Note: the PDK is modified. The flow below ran on ASAP7 with modified .lib files, in which the cells' delays, pin capacitances and power were randomly rescaled. The results are therefore not those of the original ASAP7. The other PDK files (.lef, .gds, wire RC) are unchanged.

==> src/rtl/sha_msg_server.sv <==
// Word server for the SHA-256 core: header chunks 0/1 and the padded second-pass digest chunk.
// Request accepted in IDLE, rdy pulses LATENCY+1 cycles later; dropping rq while waiting aborts.
module sha_msg_server #(
   parameter int LATENCY = 1
) (
   input  logic         clk,
   input  logic         rst_n,
   input  logic         rq,
   input  logic [3:0]   addr,
   output logic         rdy,
   output logic [31:0]  data,
   input  logic [1:0]   mode,
   input  logic         hdr_we,
   input  logic [4:0]   hdr_idx,
   input  logic [31:0]  hdr_wdata,
   input  logic         nonce_ld,
   input  logic [31:0]  nonce_in,
   input  logic         nonce_inc,
   output logic [31:0]  nonce,
   input  logic         dig_we,
   input  logic [255:0] dig_in,
   output logic         busy,
   output logic         blk_served
);

   typedef enum logic [1:0] {S_IDLE, S_WAIT, S_RESP} state_t;

   localparam logic [3:0] LAT = 4'(LATENCY);

   state_t        state_q, state_d;
   logic [3:0]    cnt_q, cnt_d;
   logic [3:0]    a_q, a_d;
   logic [1:0]    m_q, m_d;
   logic [31:0]   data_q, data_d;
   logic [31:0]   nonce_q, nonce_d;
   logic [255:0]  dig_q, dig_d;
   logic [31:0]   hdr_q [19];
   logic [31:0]   hdr_d [19];
   logic [31:0]   word;

   // Word selection uses the registered request and the storage as it stands before this edge.
   always_comb begin
      word = '0;
      case (m_q)
         2'd0: word = hdr_q[{1'b0, a_q}];
         2'd1: begin
            if (a_q < 4'd3)       word = hdr_q[5'd16 + {3'b000, a_q[1:0]}];
            else if (a_q == 4'd3) word = nonce_q;
            else if (a_q == 4'd4) word = 32'h8000_0000;
            else if (a_q == 4'd15) word = 32'h0000_0280;
         end
         2'd2: begin
            if (!a_q[3])          word = dig_q[{~a_q[2:0], 5'b00000} +: 32];
            else if (a_q == 4'd8) word = 32'h8000_0000;
            else if (a_q == 4'd15) word = 32'h0000_0100;
         end
         default: word = '0;
      endcase
   end

   always_comb begin
      state_d = state_q;
      cnt_d   = cnt_q;
      a_d     = a_q;
      m_d     = m_q;
      data_d  = data_q;
      case (state_q)
         S_IDLE: begin
            if (rq) begin
               a_d     = addr;
               m_d     = mode;
               cnt_d   = LAT;
               state_d = S_WAIT;
            end
         end
         S_WAIT: begin
            if (!rq) begin
               state_d = S_IDLE;
            end else if (cnt_q == 4'd0) begin
               data_d  = word;
               state_d = S_RESP;
            end else begin
               cnt_d = cnt_q - 4'd1;
            end
         end
         S_RESP:  state_d = S_IDLE;
         default: state_d = S_IDLE;
      endcase
   end

   always_comb begin
      hdr_d = hdr_q;
      if (hdr_we && (hdr_idx < 5'd19)) hdr_d[hdr_idx] = hdr_wdata;
      dig_d = dig_we ? dig_in : dig_q;
      if (nonce_ld)       nonce_d = nonce_in;
      else if (nonce_inc) nonce_d = nonce_q + 32'd1;
      else                nonce_d = nonce_q;
   end

   always_ff @(posedge clk or negedge rst_n) begin
      if (!rst_n) begin
         state_q <= S_IDLE;
         cnt_q   <= '0;
         a_q     <= '0;
         m_q     <= '0;
         data_q  <= '0;
         nonce_q <= '0;
         dig_q   <= '0;
         hdr_q   <= '{default: '0};
      end else begin
         state_q <= state_d;
         cnt_q   <= cnt_d;
         a_q     <= a_d;
         m_q     <= m_d;
         data_q  <= data_d;
         nonce_q <= nonce_d;
         dig_q   <= dig_d;
         hdr_q   <= hdr_d;
      end
   end

   assign rdy        = (state_q == S_RESP);
   assign busy       = (state_q != S_IDLE);
   assign blk_served = rdy && (a_q == 4'd15);
   assign data       = data_q;
   assign nonce      = nonce_q;

endmodule

==> config.mk <==
export PLATFORM = asap7
export DESIGN_NAME = sha_msg_server
export DESIGN_NICKNAME = d
export VERILOG_FILES = /design/src/rtl/sha_msg_server.sv
export SDC_FILE = /design/constraint.sdc
export NUM_CORES = 1
export LEC_CHECK = 0
export BUFFER_PORTS_ARGS = -buffer_cell BUFx2_ASAP7_75t_R
export CORE_ASPECT_RATIO = 0.9
export CORE_MARGIN = 1
export CORE_UTILIZATION = 35
export CORNER = TC
export DETAILED_ROUTE_END_ITERATION = 10
export PLACE_DENSITY = 0.57
export REMOVE_ABC_BUFFERS = 1
export SLEW_MARGIN = 20
export SYNTH_ARGS = -nofsm -noshare
export SYNTH_HDL_FRONTEND = slang
export SYNTH_SLANG_ARGS = --single-unit
export TC_NLDM_LIB_FILES = /design/modified/asap7sc7p5t_AO_RVT_TT_nldm_211120.lib /design/modified/asap7sc7p5t_INVBUF_RVT_TT_nldm_220122.lib /design/modified/asap7sc7p5t_OA_RVT_TT_nldm_211120.lib /design/modified/asap7sc7p5t_SIMPLE_RVT_TT_nldm_211120.lib /design/modified/asap7sc7p5t_SEQ_RVT_TT_nldm_220123.lib
==> constraint.sdc <==
# times in ps, capacitances in fF
create_clock -name clk -period 360 [get_ports clk]
set_input_delay 36 -clock clk [delete_from_list [all_inputs] [get_ports clk]]
set_output_delay 36 -clock clk [all_outputs]
set_load 2 [all_outputs]
==> asap7_excerpts/config.mk <==
# Excerpt of asap7/config.mk
# The design's config.mk overrides what is set with ?=.
export DONT_USE_CELLS          = *x1p*_ASAP7* *xp*_ASAP7*
export DONT_USE_CELLS          += SDF* ICG*
export MIN_ROUTING_LAYER       ?= M2
export MIN_CLK_ROUTING_LAYER   ?= M4
export MAX_ROUTING_LAYER       ?= M7
==> asap7_excerpts/tech.lef <==
# Excerpt of asap7/lef/asap7_tech_1x_201209.lef
LAYER M1
  TYPE ROUTING ;
  DIRECTION VERTICAL ;
  PITCH 0.036 ;
  WIDTH 0.018 ;
END M1
LAYER M2
  TYPE ROUTING ;
  DIRECTION HORIZONTAL ;
  WIDTH 0.018 ;
  PITCH 0.045 0.036 ;
END M2
LAYER M3
  TYPE ROUTING ;
  DIRECTION VERTICAL ;
  PITCH 0.036 ;
  WIDTH 0.018 ;
END M3
LAYER M4
  TYPE ROUTING ;
  DIRECTION HORIZONTAL ;
  PITCH 0.048 ;
  WIDTH 0.024 ;
END M4
LAYER M5
  TYPE ROUTING ;
  DIRECTION VERTICAL ;
  PITCH 0.048 ;
  WIDTH 0.024 ;
END M5
LAYER M6
  TYPE ROUTING ;
  DIRECTION HORIZONTAL ;
  PITCH 0.064 ;
  WIDTH 0.032 ;
END M6
LAYER M7
  TYPE ROUTING ;
  DIRECTION VERTICAL ;
  PITCH 0.064 ;
  WIDTH 0.032 ;
  TYPE ROUTING ;
  DIRECTION VERTICAL ;
END M7
# Excerpt of asap7/lef/asap7sc7p5t_28_R_1x_220121a.lef
SITE asap7sc7p5t
  CLASS CORE ;
  SIZE 0.054 BY 0.270 ;
END asap7sc7p5t
==> asap7_excerpts/setRC.tcl <==
# Excerpt of asap7/setRC.tcl
# kohm/um and fF/um, for estimates until the routed wires are extracted.
set_layer_rc -layer M2 -resistance 4.62311E-02 -capacitance 1.84542E-01
set_layer_rc -layer M3 -resistance 3.63251E-02 -capacitance 1.53955E-01
set_layer_rc -layer M4 -resistance 2.03083E-02 -capacitance 1.89434E-01
set_layer_rc -layer M5 -resistance 1.93005E-02 -capacitance 1.71593E-01
set_layer_rc -layer M6 -resistance 1.18619E-02 -capacitance 1.76146E-01
set_layer_rc -layer M7 -resistance 1.25311E-02 -capacitance 1.47030E-01
set_wire_rc -signal -resistance 3.23151E-02 -capacitance 1.73323E-01
set_wire_rc -clock -resistance 5.13971E-02 -capacitance 1.44549E-01
==> asap7_excerpts/modified/cells.lib <==
/* modified .lib (not the original values) */
/* An excerpt, not the whole library; the values are the modified ones that the flow read. It holds,
   for a selection of cell families, the type with the most instances after synthesis (run 1). Some
   cells of the worst setup path after synthesis (run 1) are included. Delay tables are given for
   some arcs of that path, cut to the rows and columns near its slews and loads. Of an arc's
   conditions, only those that set its delay on the path are kept. The other tables are samples, cut
   to their first index points. All files have the units and conditions of the first. Other cells,
   attributes and tables are omitted. */
/* /design/modified/asap7sc7p5t_AO_RVT_TT_nldm_211120.lib (modified) */
library (asap7sc7p5t_AO_RVT_TT_nldm_211120) {
  delay_model : table_lookup;
  capacitive_load_unit (1,ff);
  leakage_power_unit : "1pW";
  time_unit : "1ps";
  voltage_unit : "1V";
  nom_voltage : 0.7;
  lu_table_template (delay_template_7x7_x1) {
    variable_1 : input_net_transition;
    variable_2 : total_output_net_capacitance;
  }
  power_lut_template (power_template_7x7_x1) {
    variable_1 : input_transition_time;
    variable_2 : total_output_net_capacitance;
  }
  cell (AO21x1_ASAP7_75t_R) {
    area : 0.08748;
    leakage_power () {
      value : 117.693;
    }
    pin (Y) {
      direction : output;
      function : "(A1 * A2) + (B)";
      internal_power () {
        related_pin : "B";
        when : "(!A1 * !A2)";
        rise_power (power_template_7x7_x1) {
          index_1 ("5, 10, 20");
          index_2 ("0.72, 1.44");
          values ( \
            "0.093997, 0.0977672", \
            "0.0901282, 0.0936854", \
            "0.0863375, 0.0893355" \
          );
        }
      }
    }
    pin (A1) {
      direction : input;
      capacitance : 0.700592;
      rise_capacitance : 0.700592;
      fall_capacitance : 0.689824;
    }
    pin (A2) {
      direction : input;
      capacitance : 0.718225;
      rise_capacitance : 0.718225;
      fall_capacitance : 0.717709;
    }
    pin (B) {
      direction : input;
      capacitance : 0.719129;
      rise_capacitance : 0.711283;
      fall_capacitance : 0.719129;
    }
  }
  cell (AO222x2_ASAP7_75t_R) {
    area : 0.17496;
    pin (Y) {
      direction : output;
      function : "(A1 * A2) + (B1 * B2) + (C1 * C2)";
      timing () {
        related_pin : "C1";
        timing_sense : positive_unate;
        timing_type : combinational;
        when : "(A1 * !A2 * B1 * !B2 * C2)";
        cell_fall (delay_template_7x7_x1) {
          index_1 ("5, 10");
          index_2 ("1.44, 2.88, 5.76");
          values ( \
            "26.6618, 29.6171, 34.2694", \
            "27.397, 30.3491, 34.9997" \
          );
        }
      }
    }
    pin (A1) {
      direction : input;
      capacitance : 0.690428;
      rise_capacitance : 0.681361;
      fall_capacitance : 0.690428;
    }
    pin (A2) {
      direction : input;
      capacitance : 0.648479;
      rise_capacitance : 0.648472;
      fall_capacitance : 0.648479;
    }
    pin (B1) {
      direction : input;
      capacitance : 0.685941;
      rise_capacitance : 0.677581;
      fall_capacitance : 0.685941;
    }
    pin (B2) {
      direction : input;
      capacitance : 0.628798;
      rise_capacitance : 0.628798;
      fall_capacitance : 0.62721;
    }
    pin (C1) {
      direction : input;
      capacitance : 0.742321;
      rise_capacitance : 0.742321;
      fall_capacitance : 0.741187;
    }
    pin (C2) {
      direction : input;
      capacitance : 0.687692;
      rise_capacitance : 0.687692;
      fall_capacitance : 0.678631;
    }
  }
}
/* /design/modified/asap7sc7p5t_INVBUF_RVT_TT_nldm_220122.lib (modified) */
library (asap7sc7p5t_INVBUF_RVT_TT_nldm_211120) {
  lu_table_template (delay_template_7x7_x1) {
    variable_1 : input_net_transition;
    variable_2 : total_output_net_capacitance;
  }
  cell (BUFx2_ASAP7_75t_R) {
    area : 0.0729;
    leakage_power () {
      value : 219.646;
    }
    pin (Y) {
      direction : output;
      function : "A";
    }
    pin (A) {
      direction : input;
      capacitance : 0.667849;
      rise_capacitance : 0.667849;
      fall_capacitance : 0.667787;
    }
  }
  cell (BUFx6f_ASAP7_75t_R) {
    area : 0.1458;
    pin (Y) {
      direction : output;
      function : "A";
      timing () {
        related_pin : "A";
        timing_sense : positive_unate;
        timing_type : combinational;
        cell_fall (delay_template_7x7_x1) {
          index_1 ("20, 40");
          index_2 ("5.76, 11.52");
          values ( \
            "22.7745, 26.4293", \
            "28.7142, 32.496" \
          );
        }
      }
    }
    pin (A) {
      direction : input;
      capacitance : 1.50359;
      rise_capacitance : 1.50211;
      fall_capacitance : 1.50359;
    }
  }
  cell (INVx1_ASAP7_75t_R) {
    area : 0.04374;
    leakage_power () {
      value : 57.2979;
    }
    pin (Y) {
      direction : output;
      function : "!A";
      timing () {
        related_pin : "A";
        timing_sense : negative_unate;
        timing_type : combinational;
        cell_rise (delay_template_7x7_x1) {
          index_1 ("5, 10");
          index_2 ("0.72, 1.44, 2.88");
          values ( \
            "4.21336, 6.00316, 9.50105", \
            "5.30661, 7.0857, 10.5609" \
          );
        }
      }
    }
    pin (A) {
      direction : input;
      capacitance : 0.830704;
      rise_capacitance : 0.830704;
      fall_capacitance : 0.830327;
    }
  }
}
/* /design/modified/asap7sc7p5t_OA_RVT_TT_nldm_211120.lib (modified) */
library (asap7sc7p5t_OA_RVT_TT_nldm_211120) {
  lu_table_template (delay_template_7x7_x1) {
    variable_1 : input_net_transition;
    variable_2 : total_output_net_capacitance;
  }
  cell (OA211x2_ASAP7_75t_R) {
    area : 0.11664;
    leakage_power () {
      value : 133.095;
    }
    pin (Y) {
      direction : output;
      function : "(A1 * B * C) + (A2 * B * C)";
      timing () {
        related_pin : "A2";
        timing_sense : positive_unate;
        timing_type : combinational;
        cell_fall (delay_template_7x7_x1) {
          index_1 ("5, 10, 20");
          index_2 ("1.44, 2.88");
          values ( \
            "29.9799, 33.7518", \
            "31.2426, 35.0033", \
            "34.0038, 37.7603" \
          );
        }
      }
    }
    pin (A1) {
      direction : input;
      capacitance : 0.678448;
      rise_capacitance : 0.671541;
      fall_capacitance : 0.678448;
    }
    pin (A2) {
      direction : input;
      capacitance : 0.718502;
      rise_capacitance : 0.718145;
      fall_capacitance : 0.718502;
    }
    pin (B) {
      direction : input;
      capacitance : 0.547399;
      rise_capacitance : 0.547399;
      fall_capacitance : 0.538693;
    }
    pin (C) {
      direction : input;
      capacitance : 0.562191;
      rise_capacitance : 0.562191;
      fall_capacitance : 0.55024;
    }
  }
}
/* /design/modified/asap7sc7p5t_SIMPLE_RVT_TT_nldm_211120.lib (modified) */
library (asap7sc7p5t_SIMPLE_RVT_TT_nldm_211120) {
  lu_table_template (delay_template_7x7_x1) {
    variable_1 : input_net_transition;
    variable_2 : total_output_net_capacitance;
  }
  power_lut_template (power_template_7x7_x1) {
    variable_1 : input_transition_time;
    variable_2 : total_output_net_capacitance;
  }
  cell (AND2x2_ASAP7_75t_R) {
    area : 0.08748;
    leakage_power () {
      value : 173.752;
    }
    pin (Y) {
      direction : output;
      function : "(A * B)";
      timing () {
        related_pin : "A";
        timing_sense : positive_unate;
        timing_type : combinational;
        cell_fall (delay_template_7x7_x1) {
          index_1 ("20, 40, 80");
          index_2 ("1.44, 2.88, 5.76");
          values ( \
            "15.506, 17.4042, 20.6232", \
            "19.5567, 21.5096, 24.7603", \
            "25.6259, 27.7229, 31.1332" \
          );
        }
      }
    }
    pin (A) {
      direction : input;
      capacitance : 0.604158;
      rise_capacitance : 0.604158;
      fall_capacitance : 0.587629;
    }
    pin (B) {
      direction : input;
      capacitance : 0.657902;
      rise_capacitance : 0.657531;
      fall_capacitance : 0.657902;
    }
  }
  cell (NAND2x1_ASAP7_75t_R) {
    area : 0.08748;
    leakage_power () {
      value : 88.4984;
    }
    pin (Y) {
      direction : output;
      function : "(!A) + (!B)";
      timing () {
        related_pin : "A";
        timing_sense : negative_unate;
        timing_type : combinational;
        cell_rise (delay_template_7x7_x1) {
          index_1 ("5, 10, 20");
          index_2 ("0.72, 1.44, 2.88");
          values ( \
            "7.05643, 9.07208, 13.0035", \
            "8.2229, 10.3047, 14.223", \
            "10.7105, 12.7531, 16.7199" \
          );
        }
      }
    }
    pin (A) {
      direction : input;
      capacitance : 1.0991;
      rise_capacitance : 1.0991;
      fall_capacitance : 1.05891;
    }
    pin (B) {
      direction : input;
      capacitance : 1.09927;
      rise_capacitance : 1.09762;
      fall_capacitance : 1.09927;
    }
  }
  cell (NOR2x1_ASAP7_75t_R) {
    area : 0.08748;
    leakage_power () {
      value : 96.0135;
    }
    pin (Y) {
      direction : output;
      function : "(!A * !B)";
      timing () {
        related_pin : "A";
        timing_sense : negative_unate;
        timing_type : combinational;
        cell_rise (delay_template_7x7_x1) {
          index_1 ("5, 10, 20");
          index_2 ("0.72, 1.44, 2.88");
          values ( \
            "5.12787, 6.67802, 9.73183", \
            "5.95863, 7.52101, 10.5907", \
            "7.27763, 9.01616, 12.1023" \
          );
        }
      }
      internal_power () {
        related_pin : "B";
        rise_power (power_template_7x7_x1) {
          index_1 ("5, 10, 20");
          index_2 ("0.72, 1.44, 2.88");
          values ( \
            "0.177903, 0.18139, 0.183895", \
            "0.172263, 0.177628, 0.179116", \
            "0.16839, 0.171249, 0.174425" \
          );
        }
      }
    }
    pin (A) {
      direction : input;
      capacitance : 1.06144;
      rise_capacitance : 1.02157;
      fall_capacitance : 1.06144;
    }
    pin (B) {
      direction : input;
      capacitance : 1.07821;
      rise_capacitance : 1.07821;
      fall_capacitance : 1.07559;
    }
  }
  cell (OR3x1_ASAP7_75t_R) {
    area : 0.08748;
    leakage_power () {
      value : 98.7865;
    }
    pin (Y) {
      direction : output;
      function : "(A) + (B) + (C)";
      timing () {
        related_pin : "A";
        timing_sense : positive_unate;
        timing_type : combinational;
        cell_rise (delay_template_7x7_x1) {
          index_1 ("5, 10");
          index_2 ("0.72, 1.44");
          values ( \
            "8.11587, 9.98265", \
            "9.13804, 11.0013" \
          );
        }
      }
    }
    pin (A) {
      direction : input;
      capacitance : 0.916839;
      rise_capacitance : 0.916839;
      fall_capacitance : 0.913589;
    }
    pin (B) {
      direction : input;
      capacitance : 0.857246;
      rise_capacitance : 0.839702;
      fall_capacitance : 0.857246;
    }
    pin (C) {
      direction : input;
      capacitance : 0.857689;
      rise_capacitance : 0.838508;
      fall_capacitance : 0.857689;
    }
  }
  cell (TIEHIx1_ASAP7_75t_R) {
    area : 0.04374;
    leakage_power () {
      value : 0.68393;
    }
    pin (H) {
      direction : output;
      function : "1";
    }
  }
  cell (XNOR2x2_ASAP7_75t_R) {
    area : 0.16038;
    leakage_power () {
      value : 186.864;
    }
    pin (Y) {
      direction : output;
      function : "(A * B) + (!A * !B)";
      timing () {
        related_pin : "A";
        timing_sense : positive_unate;
        timing_type : combinational;
        when : "B";
        cell_rise (delay_template_7x7_x1) {
          index_1 ("5, 10");
          index_2 ("1.44, 2.88, 5.76");
          values ( \
            "14.7471, 17.2359, 21.5099", \
            "15.5247, 18.0131, 22.288" \
          );
        }
      }
    }
    pin (A) {
      direction : input;
      capacitance : 1.11855;
      rise_capacitance : 1.11365;
      fall_capacitance : 1.11855;
    }
    pin (B) {
      direction : input;
      capacitance : 1.0814;
      rise_capacitance : 1.0814;
      fall_capacitance : 0.961135;
    }
  }
}
/* /design/modified/asap7sc7p5t_SEQ_RVT_TT_nldm_220123.lib (modified) */
library (asap7sc7p5t_SEQ_RVT_TT_nldm_220123) {
  lu_table_template (delay_template_7x7) {
    variable_1 : input_net_transition;
    variable_2 : total_output_net_capacitance;
  }
  power_lut_template (passive_power_template_7x1) {
    variable_1 : input_transition_time;
  }
  cell (DFFASRHQNx1_ASAP7_75t_R) {
    area : 0.37908;
    leakage_power () {
      value : 421.29;
    }
    pin (QN) {
      direction : output;
      function : "IQN";
      timing () {
        related_pin : "CLK";
        timing_sense : non_unate;
        timing_type : rising_edge;
        cell_fall (delay_template_7x7) {
          index_1 ("5, 10");
          index_2 ("1.44, 2.88, 5.76");
          values ( \
            "48.2504, 55.7894, 66.9356", \
            "49.6821, 57.2247, 68.3708" \
          );
        }
      }
    }
    pin (CLK) {
      direction : input;
      capacitance : 0.708235;
      rise_capacitance : 0.708235;
      fall_capacitance : 0.705477;
      internal_power () {
        when : "(!D * !RESETN * !SETN * !QN)";
        rise_power (passive_power_template_7x1) {
          index_1 ("5, 10, 20");
          values ( \
            "0.19492, 0.192799, 0.189236" \
          );
        }
      }
    }
    pin (D) {
      direction : input;
      capacitance : 0.859369;
      rise_capacitance : 0.859369;
      fall_capacitance : 0.854895;
    }
    pin (RESETN) {
      direction : input;
      capacitance : 1.13188;
      rise_capacitance : 1.13188;
      fall_capacitance : 1.12811;
    }
    pin (SETN) {
      direction : input;
      capacitance : 1.65156;
      rise_capacitance : 1.64818;
      fall_capacitance : 1.65156;
    }
    ff (IQN,IQNN) {
      clear : "!SETN";
      clocked_on : "CLK";
      next_state : "!D";
      preset : "!RESETN";
    }
  }
}
(results with the modified .lib)
---- Yosys cells after proc, flatten, opt, wreduce, memory -nomap -nowiden ----
Cells that the tools add are included.
word-level totals
  bits in registers ....................... 940
  input bits .............................. 338
  output and inout port bits .............. 67
  logic and storage cells ................. 92
cells by class
  $add $sub $neg .......................... 3
  magnitude comparators ................... 6
  eq/ne operators ......................... 12
  shift operators ......................... 1
  mux-type cells .......................... 27
  bitwise operators ....................... 4
  reduce and logical (&&, ||, !) cells .... 13
operator list
  cell                                                        number
  bitwise mux 608 bit                                         1
  two-way mux 32 bit                                          12
  binary-select mux 32 bit (select 5 bit)                     2
  variable part select 256 x 9 -> 32 bit                      1
  demux 32 bit (select 5 bit)                                 1
  one-hot mux 32 bit (3 select lines)                         1
  adder 32 x 1 -> 32 bit, second input constant               1
  >= comparator 6 bit, second input constant                  3
  two-way mux 4 bit                                           3
  NOT 5 -> 6 bit                                              2
  two-way mux 10 bit                                          1
  two-way mux 9 bit                                           1
  == test 4 bit, second input constant                        2
  one-hot mux 4 bit (2 select lines)                          1
  less-than comparator 6 x 1 -> 1 bit, second input constant  1
  two-way mux 2 bit                                           3
  inequality test 2 bit, second input constant                3
  NOT 4 -> 6 bit                                              1
  nonzero test 2 bit                                          3
  adder 5 x 2 -> 5 bit, first input constant                  1
  less-than comparator 5 bit, second input constant           1
  == test 2 x 1 -> 1 bit, second input constant               2
  == test 2 bit, second input constant                        2
  == test 4 x 2 -> 1 bit, second input constant               1
  12 further kinds                                            16

---- Depth between registers and ports, before layout ----
Gate-level depths: netlist (run 1).
  depth after elaboration ................. 7
  depth in mapped cells ................... 10
  mapped depth without buffers ............ 7

---- Worst setup path after synthesis (run 1) ----
Ideal clock, no wire load.
  path kind ............................... register -> register
  start ................................... register a_q[1]
  end ..................................... register data_q[30] (netlist: data[30])
  library setup time ...................... 21.0 ps
  data arrival time ....................... 245.8 ps
  data required time ...................... 339.0 ps
  setup slack ............................. 93.2 ps
  cell stages (with the launch flop) ...... 10
  buffers on the path ..................... 4
  clock period less this slack ............ 266.8 ps
  cell sequence ........................... DFFASRHQNx1 > BUFx6f > BUFx12f > BUFx3 > BUFx3 > AND2x2 > AO21x1 > AO222x2 > OA211x2 > AOI22x1
between the ends
  word-level cells in the longest chain between the ends .. 7
  elaborated cells between the ends (all ways) .. 17
  classes of those cells .................. add/sub: 1; order compare: 1; eq/ne: 1; shift: 1; mux: 10; bitwise: 3
ends and longest elaborated chain
  element                                                RTL line  RTL
  start, declared                                        32        logic [3:0] a_q, a_d;
  start signal, assigned                                 104       a_q <= '0;
  start signal, assigned                                 113       a_q <= a_d;
  adder 5 x 2 -> 5 bit                                   47        if (a_q < 4'd3) word = hdr_q[5'd16 + {3'b000, a_q[1:0]}];
  NOT 5 -> 6 bit (implied by the code)                   47
  binary-select mux 32 bit (select 5 bit)                47
  two-way mux 32 bit (implied by the code) (2 in a row)  47
  two-way mux 32 bit                                     47
  one-hot mux 32 bit (3 select lines) (*)                44        case (m_q)
  end signal, assigned                                   115       data_q <= data_d;
  end, declared                                          34        logic [31:0] data_q, data_d;
Every way passes the cells marked *; elsewhere a longest branch is shown, timed or not. The select of a mux whose other input is x is not followed.
A chain may end at the register's enable or synchronous reset.

---- Worst setup path after layout (run 1) ----
  start ................................... register a_q[1]
  end ..................................... register data_q[22] (netlist: data[22])
The elaborated chain is that of the path after synthesis.

---- The excerpt's cells in the synthesized netlist (run 1) ----
instances and area
  cell              number  area of all instances (µm²)
  AO21x1            972     85.031
  DFFASRHQNx1       940     356.335
  NOR2x1            898     78.557
  INVx1             426     18.633
  BUFx2             391     28.504
  NAND2x1           352     30.793
  OA211x2           336     39.191
  OR3x1             156     13.647
  AND2x2            79      6.911
  AO222x2           35      6.124
  XNOR2x2           17      2.726
  BUFx6f            4       0.583
  TIEHIx1           1       0.044
  other types (21)  361     38.579
  total             4968    705.657

---- Worst setup path after synthesis (run 1), arc by arc ----
Ideal clock, no wire load.
start of the path
  path kind ............................... register -> register
  launch clock arrival .................... 0.0 ps
arcs
  cell         arc        edges         slew at the input (ps)  fanout  load (fF)  cell delay (ps)  arrival at the output (ps)
  DFFASRHQNx1  CLK -> QN  rise -> fall  0.0                     1       1.50       47.2             47.2
  BUFx6f       A -> Y     fall -> fall  23.4                    5       7.26       24.7             71.9
  BUFx12f      A -> Y     fall -> fall  12.8                    10      8.47       19.6             91.5
  BUFx3        A -> Y     fall -> fall  10.0                    10      10.32      28.7             120.2
  BUFx3        A -> Y     fall -> fall  26.5                    10      7.09       30.6             150.9
  AND2x2       A -> Y     fall -> fall  20.0                    1       0.72       14.6             165.4
  AO21x1       B -> Y     fall -> fall  4.8                     1       0.74       14.0             179.4
  AO222x2      C1 -> Y    fall -> fall  7.2                     1       0.72       25.5             204.9
  OA211x2      A2 -> Y    fall -> fall  8.8                     1       1.23       30.4             235.3
  AOI22x1      B1 -> Y    fall -> rise  14.1                    1       0.86       10.5             245.8
at the end point
  data arrival time ....................... 245.8 ps
  data required time ...................... 339.0 ps
  setup slack ............................. 93.2 ps

(results with the modified .lib)
==> flow_metrics.py, run 1 <==
metrics = {
    "routing": {
        "dr.pass1.iters": 6,
        "vias": 57400,
        "drc": 0,
        "top_layer": "M7",
        "drtIter0Drc": 1396,
        "wl_per_cell_microns": 2.61,
        "ant_nets": 0,
        "wl_m2_microns": 8000,
        "wirelength_microns": 20900,
        "wl_m3_microns": 10300,
        "vias_per_cell": 7.17,
        "dr_wl_m4_microns": 1880,
    },
    "die": {
        "core-area_sq_um": 2010,
        "dieArea_sq_um": 2200,
        "row_count": 157,
        "pin_count": 405,
        "dieWidth_microns": 49.3,
        "dieHeight_microns": 44.6,
        "floorplan.initialDensity_pct": 35.2,
    },
    "synth": {
        "seq_area_frac_synth_pct": 50.5,
        "synthesis.instances": 4968,
        "yosysWarnings": 1,
        "syn_area_per_cell_sq_um": 0.142,
        "synth_seq_cells": 940,
        "synth_cell_type_count": 34,
        "synth_area_sq_um": 706,
    },
    "timing": {
        "finClkSkew_ps": 15.9,
        "period_minus_slack_ps": 416,
        "layout_setup_ws_ps": -55.5,
        "fin_crit_sh_pct": 115,
        "final_hold_viol_count": 0,
        "report.final.slew_viol_count": 20,
        "tightest_slew_ps": 338,
        "slew_headroom_pct": -5.57,
        "clock.fmax_mhz": 2410,
        "setup_viol": 8,
        "tns_ps": -265,
    },
    "grt": {
        "grt_use_total_pct": 11.0,
        "grt_pass1_vias": 51500,
        "grt_max_degree": 98,
        "grt-ovfl-total": 0,
        "grt_pass1_wl_microns": 30500,
    },
    "min_path": {
        "hold_path_class": "in -> reg",
    },
    "outcome": {
        "violations": "max-slew violations, negative setup slack",
        "status": "finished with violations",
    },
    "power": {
        "p_sw_w": 0.00493,
        "p_sw_share_pct": 43.3,
        "p_per_area_nw_per_um2": 12500,
        "power_w": 0.0114,
        "combPwrFrac_pct": 43.8,
        "p_int_w": 0.00645,
        "p_clk_share_pct": 28.2,
        "p_leak_nw": 826,
        "seqPwrFrac_pct": 28.0,
        "ir_drop_mv": 7.88,
    },
    "cts": {
        "cts.sinks": 940,
        "h-tree-depth": 2,
        "clk_path_buf_depth": 3,
        "clk_pin_slew_ps": 21,
        "clock_latency_ps": 106,
        "numCtsBuffers": 53,
        "cts_tree": "built",
        "root_buffer": "BUFx16f",
    },
    "critical_path": {
        "endpoint_kind": "register",
        "path_max_fanout": 97,
        "critPathLaunchType": "register",
        "cp_data_required_time_ps": 448,
        "cp.arrival_ps": 504,
        "crit_type": "reg -> reg",
    },
    "placed_design": {
        "hpwl_microns": 13300,
        "globalplace.congestion": 0.573,
        "dpl.cell_count": 6467,
        "portBuffers": 404,
    },
    "final_layout": {
        "n_fill_cell": 9951,
        "drive_gt1_share_pct": 36.0,
        "final_common_cell": "BUFx2",
        "postLayoutCoreUtil_pct": 45.6,
        "diodes": 0,
        "layoutNonFillerInstCount": 8003,
        "syn_to_final_growth_pct": 29.5,
        "final_cell_mix": "1841 x BUFx2, 972 x AO21x1, 940 x DFFASRHQNx1, 940 x TIEHIx1, 896 x NOR2x1",
        "fin_nets": 7907,
    },
    "flow_run": {
        "cap_violations": 0,
    },
}
-- state kept, by name, summed over array words and instances (netlist names) --
| register | flops |
|---|---|
| data | 32 |
| nonce | 32 |
| a_q | 4 |
| dig_q | 256 |
| m_q | 2 |
| state_q | 2 |
| hdr_q | 608 |
| cnt_q | 4 |
-- logic make-up (layout without fill, tap and decap cells) --
kind of cell | Yosys count | count (layout) | share of synthesized area [%]
other | 1 | 940 | 0.00620
AOI/OAI and AO/OA | 1515 | 1515 | 21.5
buffers and inverters | 870 | 2573 | 7.40
DFF | 940 | 940 | 50.5
xor gates and xnor gates | 17 | 17 | 0.386
and+or+nand+nor | 1625 | 1625 | 20.3
-- worst max-delay path, stage by stage (launching register included) --
cell and delay, ps:
DFFASRHQNx1 61, BUFx6f 30, BUFx24 38, OA211x2 75, OR3x1 19, AO33x2 28, OR4x1 22, OA21x2 17
-- power by group through the flow --
| stage | Sequential (W) | Combinational (W) | Clock (W) |
|---|---|---|---|
| 2_1_floorplan | 0.00330 | 0.00266 | 0 |
| 3_3_place_gp | 0.00323 | 0.00460 | 0 |
| 3_5_place_dp | 0.00323 | 0.00461 | 0 |
| 4_1_cts | 0.00319 | 0.00494 | 0.00324 |
| 5_1_grt | 0.00322 | 0.00520 | 0.00333 |
| 6_report | 0.00319 | 0.00499 | 0.00321 |
-- final cells by class --
class	count	area [sq um]	share of cell area, %
clock buffer	85	28.0	3.06
clock inverter	11	1.68	0.183
inverter	427	18.7	2.05
multi-input combinational	3157	297	32.5
sequential	940	356	39.0
tap	393	11.5	1.25
tie	940	41.1	4.50
timing repair buffer	2050	159	17.4
-- synth_stat cells --
cell type    number  area, sq um
OR3x1           156         13.6
BUFx12f           1        0.262
BUFx2           391         28.5
OR2x2            41         3.59
AO222x2          35         6.12
AND4x1            2        0.204
OR4x1            37         3.78
AO31x2            1        0.233
AOI21x1           1        0.117
BUFx6f            4        0.583
OAI21x1          58         6.77
BUFx3            45         3.94
NAND2x1         352         30.8
NAND3x1           1        0.160
NOR2x1          898         78.6
OA22x2            7         1.02
AO32x1           10         1.17
DFFASRHQNx1     940          356
AO221x1           7         1.02
TIEHIx1           1       0.0437
INVx1           426         18.6
INVx2             1       0.0583
OAI22x1           2        0.292
AO22x1            7        0.919
XNOR2x2          17         2.73
AO21x1          972         85.0
OA211x2         336         39.2
AND3x1           55         4.81
AND2x2           79         6.91
BUFx4f            2        0.233
AO33x2           24         3.50
OA21x2           45         4.59
AOI22x1          10         1.46
OR5x1             4        0.467
-- repair_timing --
| item | in CTS | in global routing |
|---|---|---|
| hold buffers | 1315 | 124 |
| setup buffers | 1 | 0 |
| endpoints found under the setup margin | 1 | 2 |
| endpoints found under the hold margin | 987 | 124 |
| pin swaps | 0 | 4 |
| gates resized for setup | 4 | 0 |
-- per-layer routing --
| layer | global-route usage [%] | up-vias |
|---|---|---|
| M7 | 0.0300 | - |
| M6 | 0 | 2 |
| M5 | 2.40 | 4 |
| M4 | 2.02 | 482 |
| M3 | 22.7 | 3429 |
| M2 | 26.8 | 32800 |
| M1 | - | 20700 |
-- path summary, 6_finish.rpt --
check | start | to | slack (ps) | cells after the start
max in group asynchronous | rst_n | data[15] | 194 | 5
worst max-delay path | a_q[1] | data[22] | -56 | 7
worst min-delay path | nonce_in[25] | nonce[25] | 8 | 5
worst max register to register | a_q[1] | data[22] | -56 | 7
min in group asynchronous | rst_n | hdr_q[397] | 17 | 4
worst min register to register | data[26] | data[26] | 48 | 1
-- metrics by stage --
stage	instance area (sq um)	hold slack, ps	setup WS [ps]
after global routing	914	2.17	-37.7
after global placement	779	46.2	44.5
final	914	8.49	-55.5
after floorplan	713	18.4	-3098
after CTS	905	-17.5	0.0475
after detailed placement	779	45.7	45.4
Power figures use the tool's default switching activity.
==> run 2, diff against run 1 <==
--- a/config.mk
+++ b/config.mk
@@ -13,6 +13,7 @@
 export DETAILED_ROUTE_END_ITERATION = 10
 export PLACE_DENSITY = 0.57
 export REMOVE_ABC_BUFFERS = 1
+export SETUP_SLACK_MARGIN = 2.0
 export SLEW_MARGIN = 20
 export SYNTH_ARGS = -nofsm -noshare
 export SYNTH_HDL_FRONTEND = slang
(results with the modified .lib)
==> flow_metrics.py, run 2 (synthesis results as in run 1) <==
metrics = {
    "cts": {
        "clock_latency_ps": 106,
        "cts_tree": "built",
        "root_buffer": "BUFx16f",
        "h-tree-depth": 2,
        "numCtsBuffers": 53,
        "cts.sinks": 940,
        "clk_pin_slew_ps": 36,
        "clk_path_buf_depth": 3,
    },
    "power": {
        "power_w": 0.0114,
        "p_leak_nw": 827,
        "ir_drop_mv": 7.88,
        "p_per_area_nw_per_um2": 12500,
    },
    "critical_path": {
        "crit_type": "reg -> reg",
        "crit_chain": "BUFx6f, BUFx24, OA211x2, OR3x1, AO33x2, OR4x1, OA21x2",
        "slowest_stage": "OA211x2",
        "cp.arrival_ps": 499,
        "crit_family": "compound AO/OA/AOI/OAI gates",
        "cp_slowest_stage_delay_ps": 74,
        "critPathLaunchType": "register",
        "cp_data_required_time_ps": 448,
        "endpoint_kind": "register",
        "path_buf_inv": 2,
        "path_max_fanout": 97,
    },
    "timing": {
        "report.final.slew_viol_count": 17,
        "layout_setup_ws_ps": -50.9,
        "slew_headroom_pct": -3.25,
        "finClkSkew_ps": 15.9,
        "tightest_slew_ps": 330,
        "fin_crit_sh_pct": 114,
        "clock.fmax_mhz": 2430,
        "grt_setup_unrepaired": "yes",
        "setup_viol": 7,
        "period_minus_slack_ps": 411,
        "hold_slack_ps": 8.27,
        "final_hold_viol_count": 0,
    },
    "final_layout": {
        "diodes": 0,
        "fin_nets": 7912,
        "syn_to_final_growth_pct": 29.6,
        "postLayoutCoreUtil_pct": 45.6,
        "regMostFlops": "hdr_q",
        "final_cell_mix": "1841 x BUFx2, 972 x AO21x1, 940 x DFFASRHQNx1, 940 x TIEHIx1, 896 x NOR2x1",
        "top_regs": "hdr_q x608, dig_q x256",
        "largest_register_ffs": 608,
        "finalInstanceArea_sq_um": 914,
        "drive_gt1_share_pct": 36.0,
        "final_common_cell": "BUFx2",
    },
    "die": {
        "floorplan.initialDensity_pct": 35.2,
        "row_count": 157,
        "dieHeight_microns": 44.6,
        "core-area_sq_um": 2010,
        "dieWidth_microns": 49.3,
        "dieArea_sq_um": 2200,
        "pin_count": 405,
    },
    "routing": {
        "ant_nets": 0,
        "drtIter0Drc": 1426,
        "wirelength_microns": 20900,
        "wl_m3_microns": 10300,
        "vias_per_cell": 7.16,
        "wl_per_cell_microns": 2.61,
        "drc": 0,
        "dr_wl_m4_microns": 1850,
        "vias": 57300,
        "wl_m2_microns": 8060,
        "dr.pass1.iters": 6,
    },
    "outcome": {
        "violations": "max-slew violations, negative setup slack",
        "status": "finished with violations",
    },
    "flow_run": {
        "cap_violations": 0,
    },
    "min_path": {
        "hold_path_class": "in -> reg",
    },
    "grt": {
        "grt-ovfl-total": 0,
        "grt_pass1_vias": 51500,
        "grt_pass1_wl_microns": 30600,
        "grt_max_degree": 98,
        "grt_use_total_pct": 11.0,
    },
    "placed_design": {
        "place_area_sq_um": 779,
        "portBuffers": 404,
        "hpwl_microns": 13300,
        "globalplace.congestion": 0.573,
    },
}
==> run 2: changes by cell type in the layout (fill, tap and decap cells not counted) <==
cell / delta
BUFx6f: -1
BUFx4: +1
BUFx10: +1
BUFx3: +4
==> run 2: metal layers <==
metal  vias to the layer above  share of wire, %  track usage, %
M1                       20700                 -               -
M2                       32700                39            26.9
M3                        3344                49            22.8
M4                         484               8.9            1.97
M5                           4               3.2            2.40
M6                           2                 0               0
M7                           -             0.029          0.0300
==> run 2: per-stage QoR <==
step / std cells / setup WS (ps) / setup TNS, ps
after global placement: 6467 / 44.5 / 0
final: 8008 / -50.9 / -227
after global routing: 8008 / -37.0 / -143
after detailed placement: 6467 / 45.4 / 0
after floorplan: 5464 / -3098 / -105257
after CTS: 7881 / 5.16 / 0
==> run 2: timing repair <==
item / in CTS / in global routing
hold buffers: 1315 / 124
hold endpoints to repair: 987 / 124
cloned: 1 / 0
pin swaps: 0 / 5
endpoints found under the setup margin: 1 / 4
setup buffers: 2 / 3
resized for setup: 6 / 0
==> run 2: layout make-up <==
cell class / instances / area [sq um]
inverter: 427 / 18.7
tap: 393 / 11.5
tie: 940 / 41.1
timing repair buffer: 2055 / 160
fill: 9953 / 1090
clock buffer: 85 / 28.0
clock inverter: 11 / 1.68
sequential: 940 / 356
multi-input combinational: 3157 / 297
==> run 2: where the power goes <==
group | switching (W) | leakage (nW) | internal [W]
Combinational | 0.00280 | 505 | 0.00220
Clock | 0.00155 | 73.7 | 0.00166
Sequential | 0.000585 | 248 | 0.00260
Total | 0.00494 | 827 | 0.00646
==> run 2: final timing paths <==
| path | startpoint | to | slack [ps] | cells after the start |
|---|---|---|---|---|
| max in group asynchronous | rst_n | dig_q[111] | 192 | 5 |
| min reg2reg | data[26] | data[26] | 48 | 1 |
| min in group asynchronous | rst_n | hdr_q[397] | 17 | 4 |
| max reg2reg | a_q[1] | data[22] | -51 | 7 |
| max | a_q[1] | data[22] | -51 | 7 |
| min | hdr_wdata[29] | hdr_q[221] | 8 | 4 |
==> run 2: worst min-delay path: stages <==
cell    delay, ps
BUFx2          15
BUFx2          19
BUFx2          38
AO21x1         22
